### src/rtl/irq_priority_encoder.sv
// ---------------------------------------------------------------------------
// irq_priority_encoder
//
// Collects N_REQ request lines into a sticky pending register, filters them
// with a per-line mask and presents the winning line index on a valid/ack
// handshake. The index feeds the control unit as a vector/opcode select.
//
// Ports:
//   clk          system clock, rising edge
//   rst_n        asynchronous active-low reset
//   req_in       request lines; a 1 on bit i sets pending[i] at the next edge
//   mask         per-line grant enable (1 = eligible)
//   out_ack      consumer accepts the presented code
//   out_valid    out_code holds a valid winning index
//   out_code     encoded index of the granted line
//   pending      current pending register (unmasked)
//   any_pending  OR-reduction of (pending & mask)
//
// Build option:
//   IRQ_PRIORITY_ROUND_ROBIN_EN  when defined, arbitration is round-robin:
//   the search starts one above the last acknowledged code and wraps. When
//   undefined, the highest eligible index always wins.
//
// N_REQ must equal 2**CODE_W so that index arithmetic wraps naturally.
// ---------------------------------------------------------------------------
module irq_priority_encoder #(
    parameter int CODE_W = 4,
    parameter int N_REQ  = 16
) (
    input  logic              clk,
    input  logic              rst_n,
    input  logic [N_REQ-1:0]  req_in,
    input  logic [N_REQ-1:0]  mask,
    input  logic              out_ack,
    output logic              out_valid,
    output logic [CODE_W-1:0] out_code,
    output logic [N_REQ-1:0]  pending,
    output logic              any_pending
);

    typedef enum logic {
        IDLE    = 1'b0,
        PRESENT = 1'b1
    } state_t;

    state_t              state_reg, state_next;
    logic [N_REQ-1:0]    pending_reg, pending_next;
    logic [CODE_W-1:0]   code_reg, code_next;
    logic [N_REQ-1:0]    clr;
    logic [N_REQ-1:0]    eligible;
    logic [CODE_W-1:0]   winner;
    logic                grant_taken;

    assign eligible    = pending_reg & mask;
    // An ack only counts while a code is actually being presented.
    assign grant_taken = (state_reg == PRESENT) && out_ack;

    // One-hot clear of the acknowledged line.
    generate
        for (genvar gi = 0; gi < N_REQ; gi++) begin : g_clr
            assign clr[gi] = grant_taken && (code_reg == CODE_W'(gi));
        end
    endgenerate

`ifdef IRQ_PRIORITY_ROUND_ROBIN_EN
    logic [CODE_W-1:0] last_grant_reg;
    logic [CODE_W-1:0] search_idx;

    always_ff @(posedge clk or negedge rst_n) begin
        if (!rst_n) begin
            last_grant_reg <= '0;
        end else if (grant_taken) begin
            last_grant_reg <= code_reg;
        end
    end

    // Walk offsets from N_REQ down to 1 so the smallest offset (the line just
    // above last_grant) is assigned last and therefore takes precedence.
    // Offset N_REQ wraps to last_grant itself, which has the lowest priority.
    always_comb begin
        winner     = '0;
        search_idx = '0;
        for (int k = N_REQ; k >= 1; k--) begin
            search_idx = last_grant_reg + CODE_W'(k);
            if (eligible[search_idx]) begin
                winner = search_idx;
            end
        end
    end
`else
    // Ascending scan: the highest eligible index is assigned last and wins.
    always_comb begin
        winner = '0;
        for (int i = 0; i < N_REQ; i++) begin
            if (eligible[i]) begin
                winner = CODE_W'(i);
            end
        end
    end
`endif

    // Set has precedence over clear, so a fresh request in the ack cycle
    // of the same line is kept.
    assign pending_next = (pending_reg & ~clr) | req_in;

    always_comb begin
        state_next = state_reg;
        code_next  = code_reg;
        case (state_reg)
            IDLE: begin
                if (|eligible) begin
                    code_next  = winner;
                    state_next = PRESENT;
                end
            end
            PRESENT: begin
                // code_reg is frozen here regardless of mask/pending changes.
                if (out_ack) begin
                    state_next = IDLE;
                end
            end
            default: begin
                state_next = IDLE;
            end
        endcase
    end

    always_ff @(posedge clk or negedge rst_n) begin
        if (!rst_n) begin
            state_reg   <= IDLE;
            pending_reg <= '0;
            code_reg    <= '0;
        end else begin
            state_reg   <= state_next;
            pending_reg <= pending_next;
            code_reg    <= code_next;
        end
    end

    assign out_valid   = (state_reg == PRESENT);
    assign out_code    = code_reg;
    assign pending     = pending_reg;
    assign any_pending = |eligible;

endmodule

### config.mk
export PLATFORM = ihp-sg13g2
export DESIGN_NAME = irq_priority_encoder
export DESIGN_NICKNAME = d
export VERILOG_FILES = /design/src/rtl/irq_priority_encoder.sv
export SDC_FILE = /design/constraint.sdc
export NUM_CORES = 1
export LEC_CHECK = 0
export ABC_AREA = 1
export BUFFER_PORTS_ARGS = -buffer_cell sg13g2_buf_4
export CAP_MARGIN = 40
export CORE_UTILIZATION = 43
export DETAILED_ROUTE_END_ITERATION = 8
export PLACE_DENSITY = 0.86
export SYNTH_ARGS = -nofsm -noshare
export SYNTH_HDL_FRONTEND = slang
export SYNTH_SLANG_ARGS = --single-unit
### constraint.sdc
create_clock -name clk -period 0.8 [get_ports clk]
set_input_delay 0.04 -clock clk [delete_from_list [all_inputs] [get_ports clk]]
set_output_delay 0.04 -clock clk [all_outputs]
set_load 0.05 [all_outputs]
Word level (Yosys, flattened, before mapping)
Cells that the tools add are included.
{ "totals": {"register_bits": 21, "inputBits": 35, "out_inout_bits": 22, "wordCells": 61} }
{ "classes": {"n_eq_ne": 15, "n_mux": 18, "bitwise_logic": 5, "reduce_logical": 20} }
{ "op_table": {"columns": ["op", "n"], "rows": [
  ["4-bit 2-to-1 mux", 11],
  ["16-bit AND", 2],
  ["4-bit equality test, second input constant", 8],
  ["1-bit logical AND", 17],
  ["4-bit by 3-bit equality test with 1-bit output, second input constant", 4],
  ["16-bit NOT", 1],
  ["16-bit bitwise OR", 1],
  ["16-bit OR reduction", 1],
  ["4-bit by 2-bit equality test with 1-bit output, second input constant", 2],
  ["4-bit by 1-bit equality test with 1-bit output, second input constant", 1],
  ["4-bit zero test", 1],
  ["2-bit 2-to-1 mux", 2],
  ["1-bit 2-to-1 mux", 3],
  ["3-bit 2-to-1 mux", 1],
  ["1-bit case mux with 2 select lines", 1],
  ["2-bit AND reduction", 1],
  ["1-bit NOT", 1]
]} }

Depth between registers and ports, before layout
Gate-level depths: netlist (run 1).
{ "depth": {"depth_word": 16, "depth_mapped": 14, "ltp_nobuf": 14} }

Worst setup path before layout (run 1)
No wires, ideal clock.
{ "synth_timing": {"kind": "reg2reg", "start": "reg pending_reg[4] (netlist: pending[4])", "end": "reg code_reg[0] (netlist: out_code[0])", "setup_time_ns": 0.122, "arrival_time_ns": 0.967, "required_ns": 0.678, "setup_slack_ns": -0.289, "path_stages_with_launch": 10, "path_buffers": 0, "period_less_slack_ns": 1.089, "cell_sequence": "dfrbpq_1 > inv_2 > o21ai_1 > nor2_1 > and2_1 > nand2_2 > nor2_2 > nor2_2 > and2_1 > a21oi_2"} }
{ "synth_between": {"elab_chain_len": 13, "elab_cells_between_ends": 15, "cone_classes": "mux (12); bitwise (1); reduce/logical (2)"} }
{ "synth_lines": {"columns": ["item", "line", "text"], "rows": [
  ["start, declared", "47", "logic [N_REQ-1:0] pending_reg, pending_next;"],
  ["start signal, assigned", "135", "pending_reg <= pending_next;"],
  ["16-bit AND (*)", "54", "assign eligible = pending_reg & mask;"],
  ["3-bit 2-to-1 mux", "95", "if (eligible[i]) begin"],
  ["4-bit 2-to-1 mux (11 in series)", "95", null],
  ["end signal, assigned", "136", "code_reg <= code_next;"],
  ["end, declared", "48", "logic [CODE_W-1:0] code_reg, code_next;"]
]} }
Mark *: on every way between the ends. The rest lies on a longest branch, timed or not.
A chain may end at the register's enable or synchronous reset.

Worst setup path in the final report (run 1)
Ends and elaborated chain as after synthesis.

==> reports/summary.txt, run 1 <==
outcome: complete, but fails checks
failing checks: setup timing
CP delay by family, top: simple AND/OR/NAND/NOR gates
H-Tree Depth: 2
die area: 10,500 sq um
HPWL Detailed: 5080 um
Sink Count: 21
Synth Register Bits: 21
CP Launch Type: register
Critical Path End Type: register
GR Overflow Total: 0
Final Max Slew Viols: 0
crit path cell chain: inv_2, o21ai_1, nor2_2, and2_1, nand2_2, nor2_2, buf_2, nor2_2, and2_1, a21oi_2
Via Count: 1,551
initial DRC count: 176
clk buf depth: 2
CP max-delay cell: dfrbpq_2
reg2reg start: pending[4]$_DFF_PN0_
Mapped Nets: 169
reg2reg setup slack: -350 ps
GRT Total Usage: 9.20%
Final setup violation count: 16
I/O pin count: 57
final cell count without fillers: 272
most common cell after layout, fill and taps aside: buf_4
tap cells: 0
largest net degree at the start of global routing: 9
DP Area: 3180 sq um
HP Class: input pin to asynchronous set/reset pin
reg2reg end: out_code[0]$_DFFE_PN0P_
fin crit share: 143%
Largest stage delay, worst path: 210 ps
post-synthesis cell count: 134
Seq/Total Area, Yosys: 52.5%
CP bufs+invs: 2
final hold vios: 0
Pleak: 81.6 nW
RSZ-0062 raised after global routing: true
Reg2Reg Depth: 10
most used cell, CP: nor2_2
Setup CP Type: register to register
Setup crit end: out_code[0]$_DFFE_PN0P_
area of the mapped netlist: 1960 sq um
Via density: 5.70
first-pass GRT wire length: 10,400 um
DRT antenna net count: 0
Area Growth Syn to Fin: 87.5%
Power per Cell Area: 667 nW/um^2
Final Instance Area: 3670 sq um
share of cells above drive strength 1: 43.8%
Critical Path Start: pending[4]$_DFF_PN0_
Tmin final: 1150 ps
post-synth cell types: 16
drt wl/cell: 27.6 um
clock transition at the registers of the reported paths: 80 ps
chip height: 103 um
Num CTS Buffers: 5
max reg flops: 16
mean post-synth cell area: 14.6 sq um
max-fanout violation count: 0
crit path max fanout: 7
Port Buf Inserts: 56
CP arrival: 1250 ps
FP Rows: 17
Maximum Capacitance Violations: 0
CTS tree: built
Initial Utilization: 45.4%
TritonRoute pass-1 iters: 4
WP data required: 900 ps
CORE AREA: 4320 sq um
worst-margin pin slew: 161 ps
Setup Skew: 14.3 ps
Final WS setup: -347 ps
Ys Warns: 1
worst vdd ir: 6000 uV
Nets: 306
commonest cells after routing, fill and taps aside: buf_4 (56), buf_1 (52), nand2_1 (22), nand2_2 (20), o21ai_1 (20)
Root Driver: buf_2
Stages on worst setup path: 10
number of global-route vias before repair: 1,446
diode count: 0
Worst-Skew Late Latency: 210 ps
routability cong.: 0.512
DIE WIDTH: 103 um
Max Freq: 872 MHz
placed instance count: 239
Routed Wire Length: 7500 um
Relative slew margins: 93.6%
antenna violations before repair: 0
Residual DRC: 0
==> layer usage <==
layer / part of all wire (%) / wire length, um / up-vias / track usage, %
Metal2: 54 / 4050 / 719 / 26.1
Metal3: 36 / 2720 / 107 / 11.6
Metal5: 0.16 / 12 / - / 0
Metal4: 9.6 / 719 / 5 / 1.25
Metal1: - / - / 720 / -
==> area by class of cell <==
class	count	area [sq um]
timing repair buffer	130	1530
clock inverter	3	16.3
multi-input combinational	99	925
inverter	14	88.9
clock buffer	5	45.4
sequential	21	1060
fill	140	644
==> synth_stat cells <==
master / count / share of area (%)
dfrbpq_1: 21 / 53
nand3_1: 5 / 2.3
nor2_2: 2 / 1.1
a21oi_1: 2 / 0.93
a21o_1: 2 / 1.3
a221oi_1: 1 / 0.74
nand2_2: 5 / 2.8
o21ai_1: 20 / 9.3
nand2_1: 37 / 14
and2_1: 2 / 0.93
nor2_1: 7 / 2.6
inv_2: 2 / 0.74
a22oi_1: 1 / 0.55
inv_1: 12 / 3.3
nand2b_1: 14 / 6.5
a21oi_2: 1 / 0.74
==> per-stage QoR <==
| step | power [mW] | util, % | setup slack (ps) | setup TNS, ps | hold slack [ps] |
|---|---|---|---|---|---|
| final | 2.45 | 85.1 | -347 | -1930 | 35.8 |
| after global routing | 2.53 | 85.1 | -406 | -2930 | 14.7 |
| after CTS | 2.36 | 81.9 | -284 | -1460 | 0.377 |
| after detailed placement | 1.94 | 73.7 | -191 | -936 | 204 |
| after global placement | 1.92 | 73.7 | -124 | -523 | 199 |
| after floorplan | 1.65 | - | -203 | -980 | 137 |
==> kinds of logic (layout without fill, tap and decap cells) <==
| kind of cell | after synthesis | count (layout) | share of synthesized area, % |
|---|---|---|---|
| AND/OR/NAND/NOR | 72 | 72 | 29.9 |
| AO/OA/AOI/OAI | 27 | 27 | 13.5 |
| flip-flops | 21 | 21 | 52.5 |
| buffers and inverters | 14 | 152 | 4.07 |
==> how the worst min path moves through the flow <==
stage | from | endpoint | cells after the start
2_1_floorplan | rst_n | pending[0]$_DFF_PN0_ | 0
3_3_place_gp | req_in[5] | pending[5]$_DFF_PN0_ | 2
3_5_place_dp | req_in[15] | pending[15]$_DFF_PN0_ | 2
4_1_cts | req_in[4] | pending[4]$_DFF_PN0_ | 2
5_1_grt | rst_n | pending[3]$_DFF_PN0_ | 1
6_report | rst_n | pending[5]$_DFF_PN0_ | 1
==> repair_timing <==
action / CTS / global route
hold buffers: 13 / 3
pin swaps: 15 / 11
endpoints found under the hold margin: 13 / 3
endpoints found under the setup margin: 18 / 21
resized for setup: 12 / 16
setup buffers: 9 / 3
==> report_power, final <==
group	internal (mW)	switching, mW
clock	0.137	0.265
sequential	1.37	0.0305
combinational	0.306	0.339
total	1.82	0.635
No activity file was read; power rests on OpenSTA's default activity.
==> run 2, diff against run 1 <==
- CTS_BUF_LIST: default -> sg13g2_buf_4 sg13g2_buf_8 sg13g2_buf_16
- SLEW_MARGIN: default -> 20
==> run 2 against run 1 <==
Final cell count is 5.9% lower. The flow still finishes with violations (setup timing). Sequential share of layout area grew 2.1 points. Clock power rose by 24%. First-iteration DRC count rose by 6.3%. Clock skew fell by 11 ps. Non-clock buffer count fell by 16. Critical endpoint is now out_code[2]$_DFFE_PN0P_. Core utilization is 5.6 points lower. Setup slack gained 23 ps. Fmax is 2.0% higher. Routed wire length is 16% lower. Sequential cell count did not move.
==> reports/summary.txt, run 2 (same netlist as run 1, synthesis figures left out) <==
chip height: 103 um
clk buf depth: 2
Area Growth Syn to Fin: 75.1%
DRT antenna net count: 0
Tmin final: 1120 ps
die area: 10,500 sq um
tap cells: 0
HPWL Detailed: 5080 um
reg2reg start: pending[4]$_DFF_PN0_
Critical Path End Type: register
Max Freq: 890 MHz
routability cong.: 0.512
Via Count: 1,365
Residual DRC: 0
final design utilization: 79.5%
Initial Utilization: 45.4%
antenna violations before repair: 0
final hold vios: 0
Multi-input gate area: 894 sq um
Sink Count: 21
Via density: 5.33
Final Max Slew Viols: 0
Final Instance Area: 3430 sq um
Pleak: 88.3 nW
Setup crit end: out_code[2]$_DFFE_PN0P_
reg2reg end: out_code[2]$_DFFE_PN0P_
GRT Total Usage: 8.27%
most common cell after layout, fill and taps aside: buf_4
total chip power: 2.47 mW
Port Buf Inserts: 56
crit path max fanout: 7
max-fanout violation count: 0
Power per Cell Area: 721 nW/um^2
GR Overflow Total: 0
Metal2 wire length: 3540 um
Reg2Reg Depth: 10
Final setup violation count: 9
Relative slew margins: 92.6%
fin crit share: 141%
TritonRoute pass-1 iters: 4
WP data required: 870 ps
CORE AREA: 4320 sq um
CP Launch Type: register
Final WS setup: -324 ps
Setup Skew: 2.96 ps
commonest cells after routing, fill and taps aside: buf_4 (61), buf_1 (48), nand2_1 (30), o21ai_1 (20), dfrbpq_2 (19)
Setup CP Type: register to register
Root Driver: buf_4
DP Area: 3180 sq um
worst-margin pin slew: 186 ps
first-pass GRT wire length: 9500 um
largest net degree at the start of global routing: 9
share of cells above drive strength 1: 44.1%
failing checks: setup timing
HP Class: input pin to register
number of global-route vias before repair: 1,337
Routed Wire Length: 6310 um
H-Tree Depth: 2
initial DRC count: 187
routed wl Metal4: 447 um
Maximum Capacitance Violations: 0
Worst-Skew Late Latency: 190 ps
storage element area: 1060 sq um
drt wl/cell: 24.7 um
Filler cells: 175
pre-CTS setup slack: -191 ps
diode count: 0
CTS tree: built
FP Rows: 17
Num CTS Buffers: 5
worst vdd ir: 11,200 uV
max reg flops: 16
I/O pin count: 57
outcome: complete, but fails checks
reg2reg setup slack: -320 ps
CP arrival: 1190 ps
DR WL Metal3: 2290 um
RSZ-0062 raised after global routing: true
DIE WIDTH: 103 um
clock transition at the registers of the reported paths: 50 ps
Nets: 290
Critical Path Start: pending[4]$_DFF_PN0_
==> run 2: cell count changes in the layout (fill, tap and decap cells not counted) <==
cell / delta
dlygate4sd3_1: -14
nor2_2: -1
buf_2: -3
nand2_1: +8
buf_4: +5
and2_1: -1
buf_1: -4
and2_2: +1
nand2_2: -8
nor2_1: +1
==> run 2: layout make-up <==
cell class	count	share of cell area [%]
Timing Repair Buffer	114	37.8
Inverter	14	2.59
Multi-Input combinational cell	99	26.1
Clock buffer	5	2.12
Sequential cell	21	31.0
Clock inverter	3	0.476
==> run 2: critical path, cell delays in order (launching register included) <==
cell      delay (ps)
dfrbpq_2         200
inv_2             30
o21ai_1          170
nor2_2            70
and2_2           100
nand2_2           30
nor2_2            40
buf_1             70
nor2_2           130
buf_2            110
o21ai_1           60
==> run 2: metal layers <==
metal	track usage, %	share of wire, %	up-vias
Metal1	-	-	689
Metal2	24.3	56	591
Metal3	10.7	36	81
Metal4	0	7.1	4
Metal5	0	0.65	-
==> run 2: worst min-delay path by stage <==
stage,start,end,depth (start not counted)
2_1_floorplan,rst_n,pending[0]$_DFF_PN0_,0
3_3_place_gp,req_in[5],pending[5]$_DFF_PN0_,2
3_5_place_dp,req_in[15],pending[15]$_DFF_PN0_,2
4_1_cts,req_in[2],pending[2]$_DFF_PN0_,2
5_1_grt,req_in[9],pending[9]$_DFF_PN0_,2
6_report,req_in[2],pending[2]$_DFF_PN0_,2
==> run 2: metrics by stage <==
stage	setup TNS [ps]	instances	hold slack, ps
2_1_floorplan	-980	134	137
3_3_place_gp	-523	239	199
3_5_place_dp	-936	239	204
4_1_cts	-1380	253	6.13
5_1_grt	-2920	256	3.51
6_report	-1780	256	10.6
==> run 2: what timing repair did <==
action / 4_1_cts / 5_1_grt
hold buffers: 0 / 2
pin swaps: 11 / 11
hold endpoints to repair: 0 / 2
setup endpoints to repair: 18 / 21
resized for setup: 11 / 11
setup buffers: 7 / 4
==> run 2: where the power goes <==
group | total, mW | internal (mW) | switching [mW]
clock | 0.498 | 0.242 | 0.255
combinational | 0.564 | 0.262 | 0.301
sequential | 1.41 | 1.38 | 0.0287
==> run 3, diff against run 2 <==
- CORE_ASPECT_RATIO: default -> 1.2
- CORE_UTILIZATION: 43 -> 25
- PLACE_DENSITY: 0.86 -> 0.5
==> run 3 against run 2 <==
Clock skew up 1.0 ps. Setup slack better by 56 ps. Register-to-register slack better by 60 ps. Core utilization down 31 points. Power up 0.21%. Final cell count up 7.0%. Largest cell class unchanged. Sequential power about the same. Non-clock buffer count up 18. The flow still finishes with violations (setup timing). Fmax up 5.3%. First-iteration DRC count down 71%. Combinational power up 1%. Global-route usage down 2.8 points.
==> reports/summary.txt, run 3 (same netlist as run 1, synthesis figures left out) <==
GR Overflow Total: 0
Critical Path End Type: register
Tmin final: 1070 ps
Final Max Slew Viols: 0
tap cells: 0
FP Rows: 25
total chip power: 2.48 mW
clk buf depth: 2
placed instance count: 247
Relative slew margins: 93.0%
Sink Count: 21
clock transition at the registers of the reported paths: 50 ps
Initial Utilization: 25.9%
worst vdd ir: 6580 uV
CP Launch Type: register
Via density: 4.56
Setup CP Type: register to register
drt wl/cell: 20.9 um
Routed Wire Length: 5740 um
TritonRoute pass-1 iters: 4
diode count: 0
die area: 15,300 sq um
Root Driver: buf_4
CTS tree: built
fin crit share: 133%
final cell count without fillers: 274
final hold vios: 0
most common cell after layout, fill and taps aside: buf_4
GRT Total Usage: 5.45%
DIE WIDTH: 116 um
H-Tree Depth: 2
commonest cells after routing, fill and taps aside: buf_4 (62), buf_1 (57), nand2_1 (30), o21ai_1 (20), dfrbpq_2 (19)
Setup Skew: 3.99 ps
I/O pin count: 57
Residual DRC: 0
Power per Cell Area: 682 nW/um^2
Maximum Capacitance Violations: 0
failing checks: setup timing
share of cells above drive strength 1: 40.1%
number of global-route vias before repair: 1,442
Final setup violation count: 11
CORE AREA: 7580 sq um
crit path max fanout: 7
routability cong.: 0.502
Nets: 308
HP Class: input pin to register
outcome: complete, but fails checks
chip height: 132 um
Max Freq: 936 MHz
worst-margin pin slew: 176 ps
antenna violations before repair: 0
max reg flops: 16
Pleak: 270 nW
GRT Metal2 Usage: 15.6%
HPWL Detailed: 4830 um
first-pass GRT wire length: 9140 um
Worst-Skew Late Latency: 190 ps
max-fanout violation count: 0
Metal4 usage: 0%
WP data required: 880 ps
initial DRC count: 55
largest net degree at the start of global routing: 9
DRT antenna net count: 0
Area Growth Syn to Fin: 85.5%
Metal3 Use GR: 7.41%
GRT Max-Usage Layer: Metal2
Via Count: 1,250
Final WS setup: -268 ps
CP arrival: 1150 ps
RSZ-0062 raised after global routing: true
Port Buf Inserts: 56
Filler cells: 479
Num CTS Buffers: 5
[run 3: cell count changes in the layout (fill, tap and decap cells not counted), sizes merged]
cell,previous run,this run
buf,117,125
dlygate4sd3,2,12
[run 3: critical path: stages (launching register included)]
cell and delay (ps):
dfrbpq_2 190, inv_2 20, o21ai_1 130, nor2_2 60, and2_1 90, nand2_2 40
nor2_2 40, buf_2 80, nor2_2 130, and2_1 130, a21oi_2 50
[run 3: per-layer routing]
metal,vias to the layer above,wire [um]
Metal1,727,-
Metal2,513,3480
Metal5,-,0
Metal3,10,2160
Metal4,0,97
[run 3: area by class of cell]
| class | instances | area (sq um) | area share (%) |
|---|---|---|---|
| repair buffers | 132 | 1510 | 41.4 |
| flip-flops and latches | 21 | 1060 | 29.3 |
| multi-input cells | 99 | 893 | 24.6 |
| inverters | 14 | 83.5 | 2.30 |
| clock buffers | 5 | 72.6 | 2.00 |
| clock inverters | 3 | 16.3 | 0.449 |
[run 3: final timing paths]
check,startpoint,endpoint,slack (ps),depth (start not counted)
max,pending[4]$_DFF_PN0_,out_code[0]$_DFFE_PN0P_,-270,10
min,req_in[4],pending[4]$_DFF_PN0_,7,2
max reg2reg,pending[4]$_DFF_PN0_,out_code[0]$_DFFE_PN0P_,-270,10
min reg2reg,out_code[0]$_DFFE_PN0P_,out_code[0]$_DFFE_PN0P_,350,2
max in group asynchronous,rst_n,out_valid$_DFF_PN0_,540,2
min in group asynchronous,rst_n,pending[15]$_DFF_PN0_,50,1
[run 3: stage by stage]
step	area (sq um)	utilization [%]	setup WS (ps)	setup TNS, ps	hold WS, ps
finish	3630	48.0	-268	-1460	6.71
global route	3630	48.0	-362	-2860	3.67
global placement	3240	42.8	-147	-1220	201
floorplan	2000	-	-203	-980	137
detailed placement	3240	42.8	-175	-1460	203
CTS	3590	47.4	-279	-1470	0.584
[run 3: report_power, final]
| group | switching, mW | internal (mW) | total [mW] |
|---|---|---|---|
| registers | 0.0269 | 1.38 | 1.41 |
| clock network | 0.254 | 0.242 | 0.496 |
| logic | 0.291 | 0.281 | 0.572 |
[run 3: what timing repair did]
item	in CTS	in global routing
setup buffers	9	2
gates resized for setup	11	6
endpoints found under the setup margin	20	22
hold buffers	10	2
pin swaps	9	12
endpoints found under the hold margin	10	2
